**src/rtl/btb_train_gen.sv**
```systemverilog
// Commit-side BTB training source: queues resolved branches/jumps in order and
// emits one registered, active-low training event per ROB retire.
module btb_train_gen #(
   parameter int ADDR = 32,
   parameter int TQ_D = 8
) (
   input  logic                    clk,
   input  logic                    reset_,
   input  logic                    ex_valid_,
   input  logic                    ex_jump,
   input  logic [ADDR-1:0]         ex_pc,
   input  logic                    ex_taken,
   input  logic [ADDR-1:0]         ex_target,
   input  logic                    ex_pred_hit,
   input  logic [ADDR-1:0]         ex_pred_addr,
   output logic                    tq_full,
   input  logic                    com_br_,
   input  logic                    flush_,
   output logic                    br_commit_,
   output logic                    br_taken_,
   output logic                    br_miss_,
   output logic                    jump_commit_,
   output logic                    jump_miss_,
   output logic [ADDR-1:0]         com_addr,
   output logic [ADDR-1:0]         com_tar_addr,
   output logic [$clog2(TQ_D):0]   tq_cnt,
   output logic                    tq_err
);

   localparam int PW = $clog2(TQ_D);
   localparam int CW = PW + 1;
   localparam logic [CW-1:0] DEPTH = CW'(TQ_D);

   logic [ADDR-1:0] pc_mem_q  [TQ_D];
   logic [ADDR-1:0] tar_mem_q [TQ_D];
   logic            tk_mem_q  [TQ_D];
   logic            ms_mem_q  [TQ_D];
   logic            jp_mem_q  [TQ_D];

   logic [PW-1:0]   wr_ptr_q, wr_ptr_d;
   logic [PW-1:0]   rd_ptr_q, rd_ptr_d;
   logic [CW-1:0]   cnt_q, cnt_d;
   logic            err_q, err_d;
   logic            br_commit_q, br_commit_d;
   logic            br_taken_q, br_taken_d;
   logic            br_miss_q, br_miss_d;
   logic            jump_commit_q, jump_commit_d;
   logic            jump_miss_q, jump_miss_d;
   logic [ADDR-1:0] com_addr_q, com_addr_d;
   logic [ADDR-1:0] com_tar_q, com_tar_d;

   logic full, empty, pop, push_req, push, ex_miss;

   always_comb begin
      full     = (cnt_q == DEPTH);
      empty    = (cnt_q == '0);
      pop      = !com_br_ && !empty;
      push_req = !ex_valid_;
      // a retire in the same cycle frees the slot the push needs when full
      push     = push_req && flush_ && (!full || pop);

      if (ex_jump)
         ex_miss = !ex_pred_hit || (ex_target != ex_pred_addr);
      else
         ex_miss = (ex_taken != ex_pred_hit) ||
                   (ex_taken && ex_pred_hit && (ex_target != ex_pred_addr));

      rd_ptr_d = pop ? rd_ptr_q + PW'(1) : rd_ptr_q;

      if (!flush_)
         wr_ptr_d = rd_ptr_d;
      else if (push)
         wr_ptr_d = wr_ptr_q + PW'(1);
      else
         wr_ptr_d = wr_ptr_q;

      if (!flush_)
         cnt_d = '0;
      else if (push && !pop)
         cnt_d = cnt_q + CW'(1);
      else if (pop && !push)
         cnt_d = cnt_q - CW'(1);
      else
         cnt_d = cnt_q;

      err_d = err_q || (push_req && full && !pop) || (!com_br_ && empty);

      br_commit_d   = 1'b1;
      br_taken_d    = 1'b1;
      br_miss_d     = 1'b1;
      jump_commit_d = 1'b1;
      jump_miss_d   = 1'b1;
      com_addr_d    = com_addr_q;
      com_tar_d     = com_tar_q;
      if (pop) begin
         com_addr_d = pc_mem_q[rd_ptr_q];
         com_tar_d  = tar_mem_q[rd_ptr_q];
         if (jp_mem_q[rd_ptr_q]) begin
            jump_commit_d = 1'b0;
            jump_miss_d   = !ms_mem_q[rd_ptr_q];
         end else begin
            br_commit_d = 1'b0;
            br_taken_d  = !tk_mem_q[rd_ptr_q];
            br_miss_d   = !ms_mem_q[rd_ptr_q];
         end
      end
   end

   always_ff @(posedge clk) begin
      if (!reset_) begin
         wr_ptr_q      <= '0;
         rd_ptr_q      <= '0;
         cnt_q         <= '0;
         err_q         <= 1'b0;
         br_commit_q   <= 1'b1;
         br_taken_q    <= 1'b1;
         br_miss_q     <= 1'b1;
         jump_commit_q <= 1'b1;
         jump_miss_q   <= 1'b1;
         com_addr_q    <= '0;
         com_tar_q     <= '0;
      end else begin
         wr_ptr_q      <= wr_ptr_d;
         rd_ptr_q      <= rd_ptr_d;
         cnt_q         <= cnt_d;
         err_q         <= err_d;
         br_commit_q   <= br_commit_d;
         br_taken_q    <= br_taken_d;
         br_miss_q     <= br_miss_d;
         jump_commit_q <= jump_commit_d;
         jump_miss_q   <= jump_miss_d;
         com_addr_q    <= com_addr_d;
         com_tar_q     <= com_tar_d;
      end
   end

   // entry storage needs no reset; validity is tracked by the pointers
   always_ff @(posedge clk) begin
      if (reset_ && push) begin
         pc_mem_q[wr_ptr_q]  <= ex_pc;
         tar_mem_q[wr_ptr_q] <= ex_target;
         tk_mem_q[wr_ptr_q]  <= ex_taken;
         ms_mem_q[wr_ptr_q]  <= ex_miss;
         jp_mem_q[wr_ptr_q]  <= ex_jump;
      end
   end

   assign tq_full      = (cnt_q == DEPTH);
   assign tq_cnt       = cnt_q;
   assign tq_err       = err_q;
   assign br_commit_   = br_commit_q;
   assign br_taken_    = br_taken_q;
   assign br_miss_     = br_miss_q;
   assign jump_commit_ = jump_commit_q;
   assign jump_miss_   = jump_miss_q;
   assign com_addr     = com_addr_q;
   assign com_tar_addr = com_tar_q;

endmodule
```
**config.mk**
```make
export PLATFORM = ihp-sg13g2
export DESIGN_NAME = btb_train_gen
export DESIGN_NICKNAME = d
export VERILOG_FILES = /design/src/rtl/btb_train_gen.sv
export SDC_FILE = /design/constraint.sdc
export NUM_CORES = 1
export LEC_CHECK = 0
export BUFFER_PORTS_ARGS = -buffer_cell sg13g2_buf_1
export CAP_MARGIN = 25
export CORE_MARGIN = 18
export CORE_UTILIZATION = 60
export CTS_CLUSTER_SIZE = 5
export DETAILED_ROUTE_END_ITERATION = 8
export HOLD_SLACK_MARGIN = 0.1
export MAX_ROUTING_LAYER = Metal4
export PLACE_DENSITY_LB_ADDON = 0.2
export SYNTH_ARGS = -nofsm -noshare
export SYNTH_HDL_FRONTEND = slang
export SYNTH_SLANG_ARGS = --single-unit
export TNS_END_PERCENT = 20
```
**constraint.sdc**
```tcl
create_clock -name clk -period 1.6 [get_ports clk]
set_clock_uncertainty 0.1 [all_clocks]
set_input_delay 0.08 -clock clk [delete_from_list [all_inputs] [get_ports clk]]
set_output_delay 0.08 -clock clk [all_outputs]
set_load 0.005 [all_outputs]
```
==> results of run 1 <==
-- cell type report --
cell class              instances  area [um^2]  share of cell area
flip-flops and latches        616        30200               0.453
tie cells                     616         4470              0.0671
clock inverters                 1         5.44           0.0000816
multi-input cells            1064        18700               0.280
inverters                      14         76.2             0.00114
clock buffers                 178         8050               0.121
repair buffers                535         5210              0.0781
-- Yosys cell counts (all sizes together) --
| master | instances | area [um^2] |
|---|---|---|
| nand3b | 5 | 63.5 |
| o21ai | 132 | 1200 |
| dfrbpq | 616 | 30200 |
| xor2 | 35 | 508 |
| nor4 | 10 | 131 |
| inv | 14 | 76.2 |
| or2 | 10 | 90.7 |
| a21oi | 72 | 664 |
| nand2 | 14 | 105 |
| nor2b | 3 | 27.2 |
| a22oi | 9 | 97.6 |
| mux2 | 532 | 9650 |
| nand3 | 8 | 72.6 |
| nand4 | 4 | 43.5 |
| and2 | 4 | 36.3 |
| nand2b | 68 | 617 |
| or3 | 1 | 12.7 |
| mux4 | 134 | 5110 |
| buf | 213 | 3110 |
| xnor2 | 4 | 58.1 |
| nor2 | 9 | 65.3 |
| and3 | 1 | 12.7 |
| nor3 | 9 | 88.9 |
| tiehi | 1 | 7.26 |
-- per-stage QoR --
stage          instance area [um^2]   util  hold slack, ps
2_1_floorplan                 56500      -             135
3_3_place_gp                  57400  0.671             177
3_5_place_dp                  57400  0.671             183
4_1_cts                       66600  0.779             104
5_1_grt                       66700  0.780             105
6_report                      66700  0.780             163
-- flip-flops by register name (all words and copies together) (netlist names), 4 cells and up --
register / flops
ms_mem_q: 8
tq_cnt: 4
tar_mem_q: 256
com_addr: 32
tk_mem_q: 8
pc_mem_q: 256
jp_mem_q: 8
com_tar_addr: 32
-- final timing paths --
path / slack [ps] / end / startpoint
worst min register to register: 180 / tq_err / tq_err
worst max-delay path: 50 / pc_mem_q[6][30] / reset_
worst max register to register: 90 / com_tar_addr[11] / rd_ptr_q[0]
worst min-delay path: 160 / ms_mem_q[7] / ex_pred_addr[12]
-- cell families (layout without fill, tap and decap cells) --
kind of cell | after synthesis | count (layout)
buffers and inverters | 227 | 728
muxes | 666 | 666
and+or+nand+nor | 146 | 146
AOI/OAI and AO/OA | 213 | 213
DFF | 616 | 616
other | 1 | 616
xor gates and xnor gates | 39 | 39
-- metal layers --
layer	vias to the layer above	GRT usage	wire length (um)
Metal4	0	0.000894	1520
Metal5	-	-	0
Metal1	9194	-	-
Metal2	8341	0.295	53800
Metal3	212	0.178	40800
-- layout by cell type, fill, tap and decap left out, drive strengths merged, types with 15 or more instances in the layout --
master and n:
dfrbpq 616, mux2 532, nand2b 68, o21ai 132, xor2 35, mux4 134
inv 15, a21oi 72, dlygate4sd3 73, buf 640, tiehi 616
-- worst min-delay path, cell delays in order --
cell	delay (ps)
buf_1	60
xor2_1	70
nor4_1	80
nand3_1	60
nor3_2	40
buf_2	120
a22oi_1	80
-- power breakdown --
group	switching (W)	internal (W)
clock	0.00597	0.0161
combinational	0.00112	0.00154
sequential	0.000452	0.0225
total	0.00754	0.0402
-- timing repair --
action | in CTS | in global routing
hold endpoints to repair | 556 | 2
endpoints found under the setup margin | 0 | 66
resized for setup | 0 | 5
hold buffers | 72 | 1
setup buffers | 0 | 1
==> results_dict.tcl, run 1 <==
set metrics [dict create \
    status "finished, violations left" \
    violations "fanout limit" \
    p_leak_nw 1790 \
    antenna_found_initial 0 \
    cts_tree "built" \
    die_w_um 330 \
    worst_slew_pin_slew_ps 353 \
    rows 77 \
    die_height_um 330 \
    antenna_left 0 \
    hold_viol_final 0 \
    worst_setup_path_end_kind "register" \
    synthMuxAreaShare 0.284 \
    synth_xor_area_frac 0.0109 \
    maxCapViolations 0 \
    rsz0062_at_grt "yes" \
    overflow 0 \
    relSlewSlack 0.859 \
    wl_per_cell_um 31.8 \
    start_util 0.608 \
    peakVddDrop_uv 10400 \
    via_per_inst 5.87 \
    synthSimpleGateAreaFrac 0.0263 \
    htree_levels 5 \
    synth-compound-area-share 0.0377 \
    cts_buffers 173 \
    dpl.cell_count 2771 \
    drt_iter0_markers 813 \
    dp_hpwl_mm 68.4 \
    grt_max_degree 17 \
    drc_errors 0 \
    crit_arrival_ps 1730 \
    slowest_stage "dlygate4sd3_1" \
    grt_pass1_wl_mm 147 \
    synthDistinctLibCells 32 \
    die_area_um2 109000 \
    max_freq_mhz 644 \
    drv_fanout 1 \
    post_route_cells_drive_above_1_share 0.106 \
    synth_comb_area_leader "multiplexers" \
    final_cells 3024 \
    setup_violations 0 \
    clkTransAtPathRegs_ps 20 \
    hold_path.class "primary input to register" \
    syn_to_final_growth_pct 28.2 \
    avgSynthCellArea_um2 27.3 \
    synth_area_um2 52000 \
    fin_ws_ps 47.6 \
    worstSkewPairLatency_ps 400 \
    crit_family "buffers and inverters" \
    cp_common_cell "buf_1" \
    dr.pass1.iters 5 \
    worstPathMaxFanout 8 \
    core-area_um2 85500 \
    pre_cts_slack_ps -108 \
    cts-root-buf "buf_16" \
    fin_crit_ps 1550 \
    taps 0 \
    reg2reg_depth 6 \
    synthesis.instances 1908 \
    max_stage_delay_ps 350 \
    hold_path_depth 7 \
    yosys_register_bits 616 \
    vias 17700 \
    cp_num_buf_inv 4 \
    pin_count 179 \
    final_nets 3124 \
    clock-sinks 616 \
    grt_pass1_vias 19600 \
    grt.total_usage 0.159 \
    numPortBuffers 178 \
    power_w 0.0477 \
    gp_congestion 0.611 \
    fillers 2935 \
    drv_slew 0 \
    synth_seq_area_share 0.580 \
    crit_chain "dlygate4sd3_1 -> buf_1 -> nand2_2 -> nor3_2 -> nand3_1 -> buf_4 -> buf_1 -> mux2_1" \
    cts_buffer_depth 4 \
    cp.depth 8 \
    min_period_over_period 0.970 \
    drt_wl_total_mm 96.2 \
    fin_setup_tns_ps 0 \
    p_per_area_nw_per_um2 715 \
    startpoint_type "primary input" \
    yosysWarnings 1 \
    diodes 0 \
    crit_type "primary input to register" \
    required_ps 1770 \
]
Note: power is estimated with default switching activity, not from simulation.
==> inputs of run 2 (changes only) <==
--- a/config.mk
+++ b/config.mk
@@ -8,7 +8,8 @@
 export BUFFER_PORTS_ARGS = -buffer_cell sg13g2_buf_1
 export CAP_MARGIN = 25
 export CORE_MARGIN = 18
-export CORE_UTILIZATION = 60
+export CORE_UTILIZATION = 61
+export CTS_BUF_LIST = sg13g2_buf_8
 export CTS_CLUSTER_SIZE = 5
 export DETAILED_ROUTE_END_ITERATION = 8
 export HOLD_SLACK_MARGIN = 0.1
==> constraint.sdc (replaced) <==
create_clock -name clk -period 1.7 [get_ports clk]
set_clock_uncertainty 0.1 [all_clocks]
set_input_delay 0.085 -clock clk [delete_from_list [all_inputs] [get_ports clk]]
set_output_delay 0.085 -clock clk [all_outputs]
set_load 0.005 [all_outputs]
==> run 2 against run 1 <==
  * Critical path depth shrank 2
  * Clock power shrank 46%
  * Total power shrank 24%
  * Non-clock buffer count shrank 9
  * The flow still finishes with violations (fanout limit)
  * First-iteration DRC count shrank 5.3%
  * Critical endpoint is now tar_mem_q[1][22]
==> results_dict.tcl, run 2 (synthesized netlist as in run 1, its figures left out) <==
set metrics [dict create \
    status "finished, violations left" \
    violations "fanout limit" \
    min_period_over_period 0.930 \
    hold_viol_final 0 \
    start_util 0.613 \
    multi_input_area_um2 18700 \
    largest_registers "pc_mem_q x256, tar_mem_q x256" \
    setup_violations 0 \
    die_height_um 328 \
    regToRegStartpoint "tq_cnt[0]" \
    wl_metal4_mm 1.94 \
    antenna_left 0 \
    antenna_found_initial 0 \
    grt.total_usage 0.159 \
    crit_type "register to register" \
    utilization 0.738 \
    worstSetupStartpoint "tq_cnt[0]" \
    cts_tree "built" \
    crit_chain "nor3_1 -> a21oi_2 -> nand2_1 -> buf_4 -> buf_2 -> mux2_1" \
    pin_count 179 \
    final_nets 3115 \
    pre_cts_slack_ps 68.0 \
    fillers 3289 \
    hold_path.class "primary input to register" \
    relSlewSlack 0.846 \
    r2r_slack_ps 120 \
    overflow 0 \
    rsz0062_at_grt "no" \
    placed_area_um2 57200 \
    post_route_cells_drive_above_1_share 0.0995 \
    fin_crit_ps 1580 \
    drv_slew 0 \
    p_per_area_nw_per_um2 576 \
    vias 17500 \
    worstSkewPairLatency_ps 430 \
    worst_setup_path_end_kind "register" \
    die_w_um 328 \
    grt_max_degree 17 \
    dr.pass1.iters 5 \
    p_leak_nw 1860 \
    syn_to_final_growth_pct 20.2 \
    peakVddDrop_uv 17100 \
    die_area_um2 108000 \
    drv_fanout 1 \
    final_cell_mix "dfrbpq_1, tiehi, mux2_1" \
    fin_area_um2 62500 \
    diodes 0 \
    via_per_inst 5.82 \
    min_from "reset_" \
    seq_area_um2 30200 \
    cts_setup_buffers 0 \
    rows 77 \
    drc_errors 0 \
    cts_resized 0 \
    numPortBuffers 178 \
    required_ps 1910 \
    taps 0 \
    timing.hold.ws_ps 119 \
    worst_slew_pin_slew_ps 385 \
    cp_num_buf_inv 2 \
    drt_iter0_markers 770 \
    cts_buffer_depth 4 \
    worstPathMaxFanout 8 \
    wl_per_cell_um 31.3 \
    htree_levels 5 \
    startpoint_type "register" \
    grt_pass1_wl_mm 145 \
    slowest_stage "nor3_1" \
    max_freq_mhz 633 \
    cts_buffers 173 \
    core-area_um2 84800 \
    gp_congestion 0.612 \
    cts-root-buf "buf_8" \
    clock-sinks 616 \
    grt_pass1_vias 19300 \
    fin_setup_tns_ps 0 \
    dp_hpwl_mm 69.6 \
    crit_arrival_ps 1790 \
    crit_family "simple AND/OR/NAND/NOR gates" \
    wl_metal3_mm 41.1 \
    drt_wl_total_mm 94.4 \
    maxCapViolations 0 \
    metal2Wirelength_mm 51.4 \
    clkTransAtPathRegs_ps 30 \
    fin_ws_ps 119 \
    max_stage_delay_ps 260 \
]
-- run 2: changes by cell type in the layout (fill, tap and decap cells not counted), sizes merged --
cell | before | now
buf | 640 | 633
dlygate4sd3 | 73 | 71
-- run 2: report_power, final --
| part | switching, W | total [W] | internal, W |
|---|---|---|---|
| combinational | 0.00103 | 0.00247 | 0.00144 |
| clock | 0.00428 | 0.0120 | 0.00768 |
| sequential | 0.000424 | 0.0216 | 0.0212 |
-- run 2: timing repair --
item,CTS,global route
hold endpoints to repair,562,0
hold buffers,71,0
setup endpoints to repair,0,0
-- run 2: path summary, 6_finish.rpt --
| path | end | cells after the start |
|---|---|---|
| max | tar_mem_q[1][22] | 6 |
| min | com_tar_addr[13] | 4 |
| max reg2reg | tar_mem_q[1][22] | 6 |
| min reg2reg | ms_mem_q[4] | 2 |
-- run 2: layout make-up --
| cell class | count | area share |
|---|---|---|
| multi-input cells | 1064 | 0.298 |
| repair buffers | 526 | 0.0794 |
| inverters | 14 | 0.00122 |
| clock buffers | 178 | 0.0671 |
| flip-flops and latches | 616 | 0.482 |
| clock inverters | 1 | 0.0000870 |
| tie cells | 616 | 0.0715 |
-- run 2: stage by stage --
stage | cells | total power, W
after CTS | 3015 | 0.0361
after global routing | 3015 | 0.0371
final | 3015 | 0.0360
after floorplan | 2523 | 0.0234
after global placement | 2764 | 0.0240
after detailed placement | 2765 | 0.0241
-- run 2: metal layers --
layer	vias to the layer above	global-route usage	share of wire
Metal2	8148	0.282	0.54
Metal4	0	0.00348	0.020
Metal3	228	0.184	0.43
Metal1	9163	-	-
Metal5	-	-	0
-- run 2: worst reg2reg max path: stages, from the launching register on --
cell and delay (ps):
dfrbpq_1 170, nor3_1 260, a21oi_2 190, nand2_1 150, buf_4 170, buf_2 220
mux2_1 210
==> inputs of run 3 (changes only) <==
==> constraint.sdc (replaced) <==
create_clock -name clk -period 1.7 [get_ports clk]
set_clock_uncertainty 0.1 [all_clocks]
set_input_delay 0.255 -clock clk [delete_from_list [all_inputs] [get_ports clk]]
set_output_delay 0.255 -clock clk [all_outputs]
set_load 0.005 [all_outputs]
==> run 3 against run 2 <==
  * Sequential power about the same
  * The run still ends with fanout limit unresolved
  * Count of clock-buffer cells in the layout unchanged
  * Critical endpoint is now ms_mem_q[3]
  * Sequential share of layout area decreased by 0.12 points
  * Cell count decreased by 0.20%
==> results_dict.tcl, run 3 (synthesized netlist as in run 1, its figures left out) <==
set metrics [dict create \
    grt_pass1_vias 19500 \
    pre_cts_slack_ps -161 \
    drc_errors 0 \
    die_height_um 328 \
    rsz0062_at_grt "no" \
    p_leak_nw 1850 \
    rows 77 \
    regToRegStartpoint "tq_cnt[1]" \
    reg2reg_depth 7 \
    syn_to_final_growth_pct 20.5 \
    final_nets 3109 \
    worstPathMaxFanout 8 \
    htree_levels 5 \
    cts_tree "built" \
    metal2Wirelength_mm 51.3 \
    drv_slew 0 \
    fin_crit_ps 1590 \
    antenna_left 0 \
    wl_per_cell_um 31.1 \
    antenna_found_initial 0 \
    grt_pass1_wl_mm 144 \
    worstSetupStartpoint "ex_target[28]" \
    fin_ws_ps 109 \
    setup_violations 0 \
    dr.pass1.iters 5 \
    maxCapViolations 0 \
    cts_buffer_depth 4 \
    max_freq_mhz 628 \
    crit_chain "dlygate4sd3_1 -> buf_1 -> xor2_1 -> nor4_1 -> nand4_1 -> nor3_1 -> buf_2 -> a22oi_1" \
    fin_setup_tns_ps 0 \
    drv_fanout 1 \
    cp.depth 8 \
    drt_iter0_markers 699 \
    crit_arrival_ps 1790 \
    overflow 0 \
    post_route_cells_drive_above_1_share 0.105 \
    start_util 0.613 \
    die_w_um 328 \
    cts-root-buf "buf_8" \
    vias 17500 \
    diodes 0 \
    gp_congestion 0.607 \
    highest_layer "Metal4" \
    wl_metal4_mm 1.41 \
    startpoint_type "primary input" \
    wl_metal3_mm 40.9 \
    slowest_stage "nor4_1" \
    cts_setup_buffers 0 \
    crit_family "simple AND/OR/NAND/NOR gates" \
    worst_setup_path_end_kind "register" \
    min_period_over_period 0.936 \
    hold_viol_final 0 \
    largest_registers "pc_mem_q x256, tar_mem_q x256" \
    clkTransAtPathRegs_ps 30 \
    final_cell_mix "dfrbpq_1, tiehi, mux2_1" \
    power_w 0.0360 \
    cp-endpoint "ms_mem_q[3]" \
    cts_buffers 173 \
    max_stage_delay_ps 400 \
    r2r_end "com_tar_addr[16]" \
    core-area_um2 84800 \
    crit_type "primary input to register" \
    status "finished, violations left" \
    hold_path.class "primary input to register" \
    p_per_area_nw_per_um2 575 \
    peakVddDrop_uv 17900 \
    timing.hold.ws_ps 138 \
    violations "fanout limit" \
    taps 0 \
    dp_hpwl_mm 69.5 \
    cp_num_buf_inv 3 \
    drt_wl_total_mm 93.6 \
    relSlewSlack 0.824 \
    clock-sinks 616 \
    via_per_inst 5.82 \
    required_ps 1900 \
    grt.total_usage 0.158 \
    numPortBuffers 178 \
    worst_slew_pin_slew_ps 441 \
    grt_max_degree 17 \
    pin_count 179 \
    worstSkewPairLatency_ps 430 \
    die_area_um2 108000 \
    r2r_slack_ps 200 \
]
[run 3: stage by stage]
| stage | instances | cell area (um^2) | utilization |
|---|---|---|---|
| final | 3009 | 62700 | 0.739 |
| after global routing | 3009 | 62700 | 0.739 |
| after CTS | 3006 | 62600 | 0.738 |
| after detailed placement | 2772 | 57500 | 0.678 |
| after global placement | 2772 | 57500 | 0.678 |
| after floorplan | 2523 | 56500 | - |
[run 3: per-layer routing]
layer / track usage / vias to the layer above
Metal1: - / 9146
Metal2: 0.283 / 8159
Metal3: 0.181 / 200
Metal4: 0.00154 / 0
Metal5: - / -
[run 3: repair_timing]
action / CTS / global route
endpoints found under the setup margin: 0 / 9
hold buffers: 55 / 3
gates resized for setup: 0 / 3
hold endpoints to repair: 399 / 5
[run 3: worst min-delay path by stage]
stage | start | end | slack (ps) | cells past startpoint
CTS | ex_target[2] | tar_mem_q[6][2] | 100 | 3
global route | ex_jump | jp_mem_q[7] | 100 | 3
finish | ex_target[27] | tar_mem_q[1][27] | 140 | 3
floorplan | ms_mem_q[5] | ms_mem_q[5] | 170 | 2
detailed placement | ms_mem_q[0] | ms_mem_q[0] | 180 | 2
global placement | ms_mem_q[3] | ms_mem_q[3] | 170 | 2
[run 3: power by group]
group | switching (W) | total [W] | internal, W
Combinational | 0.00103 | 0.00245 | 0.00142
Sequential | 0.000411 | 0.0216 | 0.0212
Clock | 0.00432 | 0.0120 | 0.00768
[run 3: layout make-up]
cell class,count,area [um^2]
inverters,14,76.2
flip-flops and latches,616,30200
repair buffers,520,5090
tie cells,616,4470
clock buffers,178,4200
fillers,3308,22100
clock inverters,1,5.44
multi-input cells,1064,18700
[run 3: tightest hold or removal path: stages]
cell	delay [ps]
buf_1	70
buf_1	160
mux2_1	150
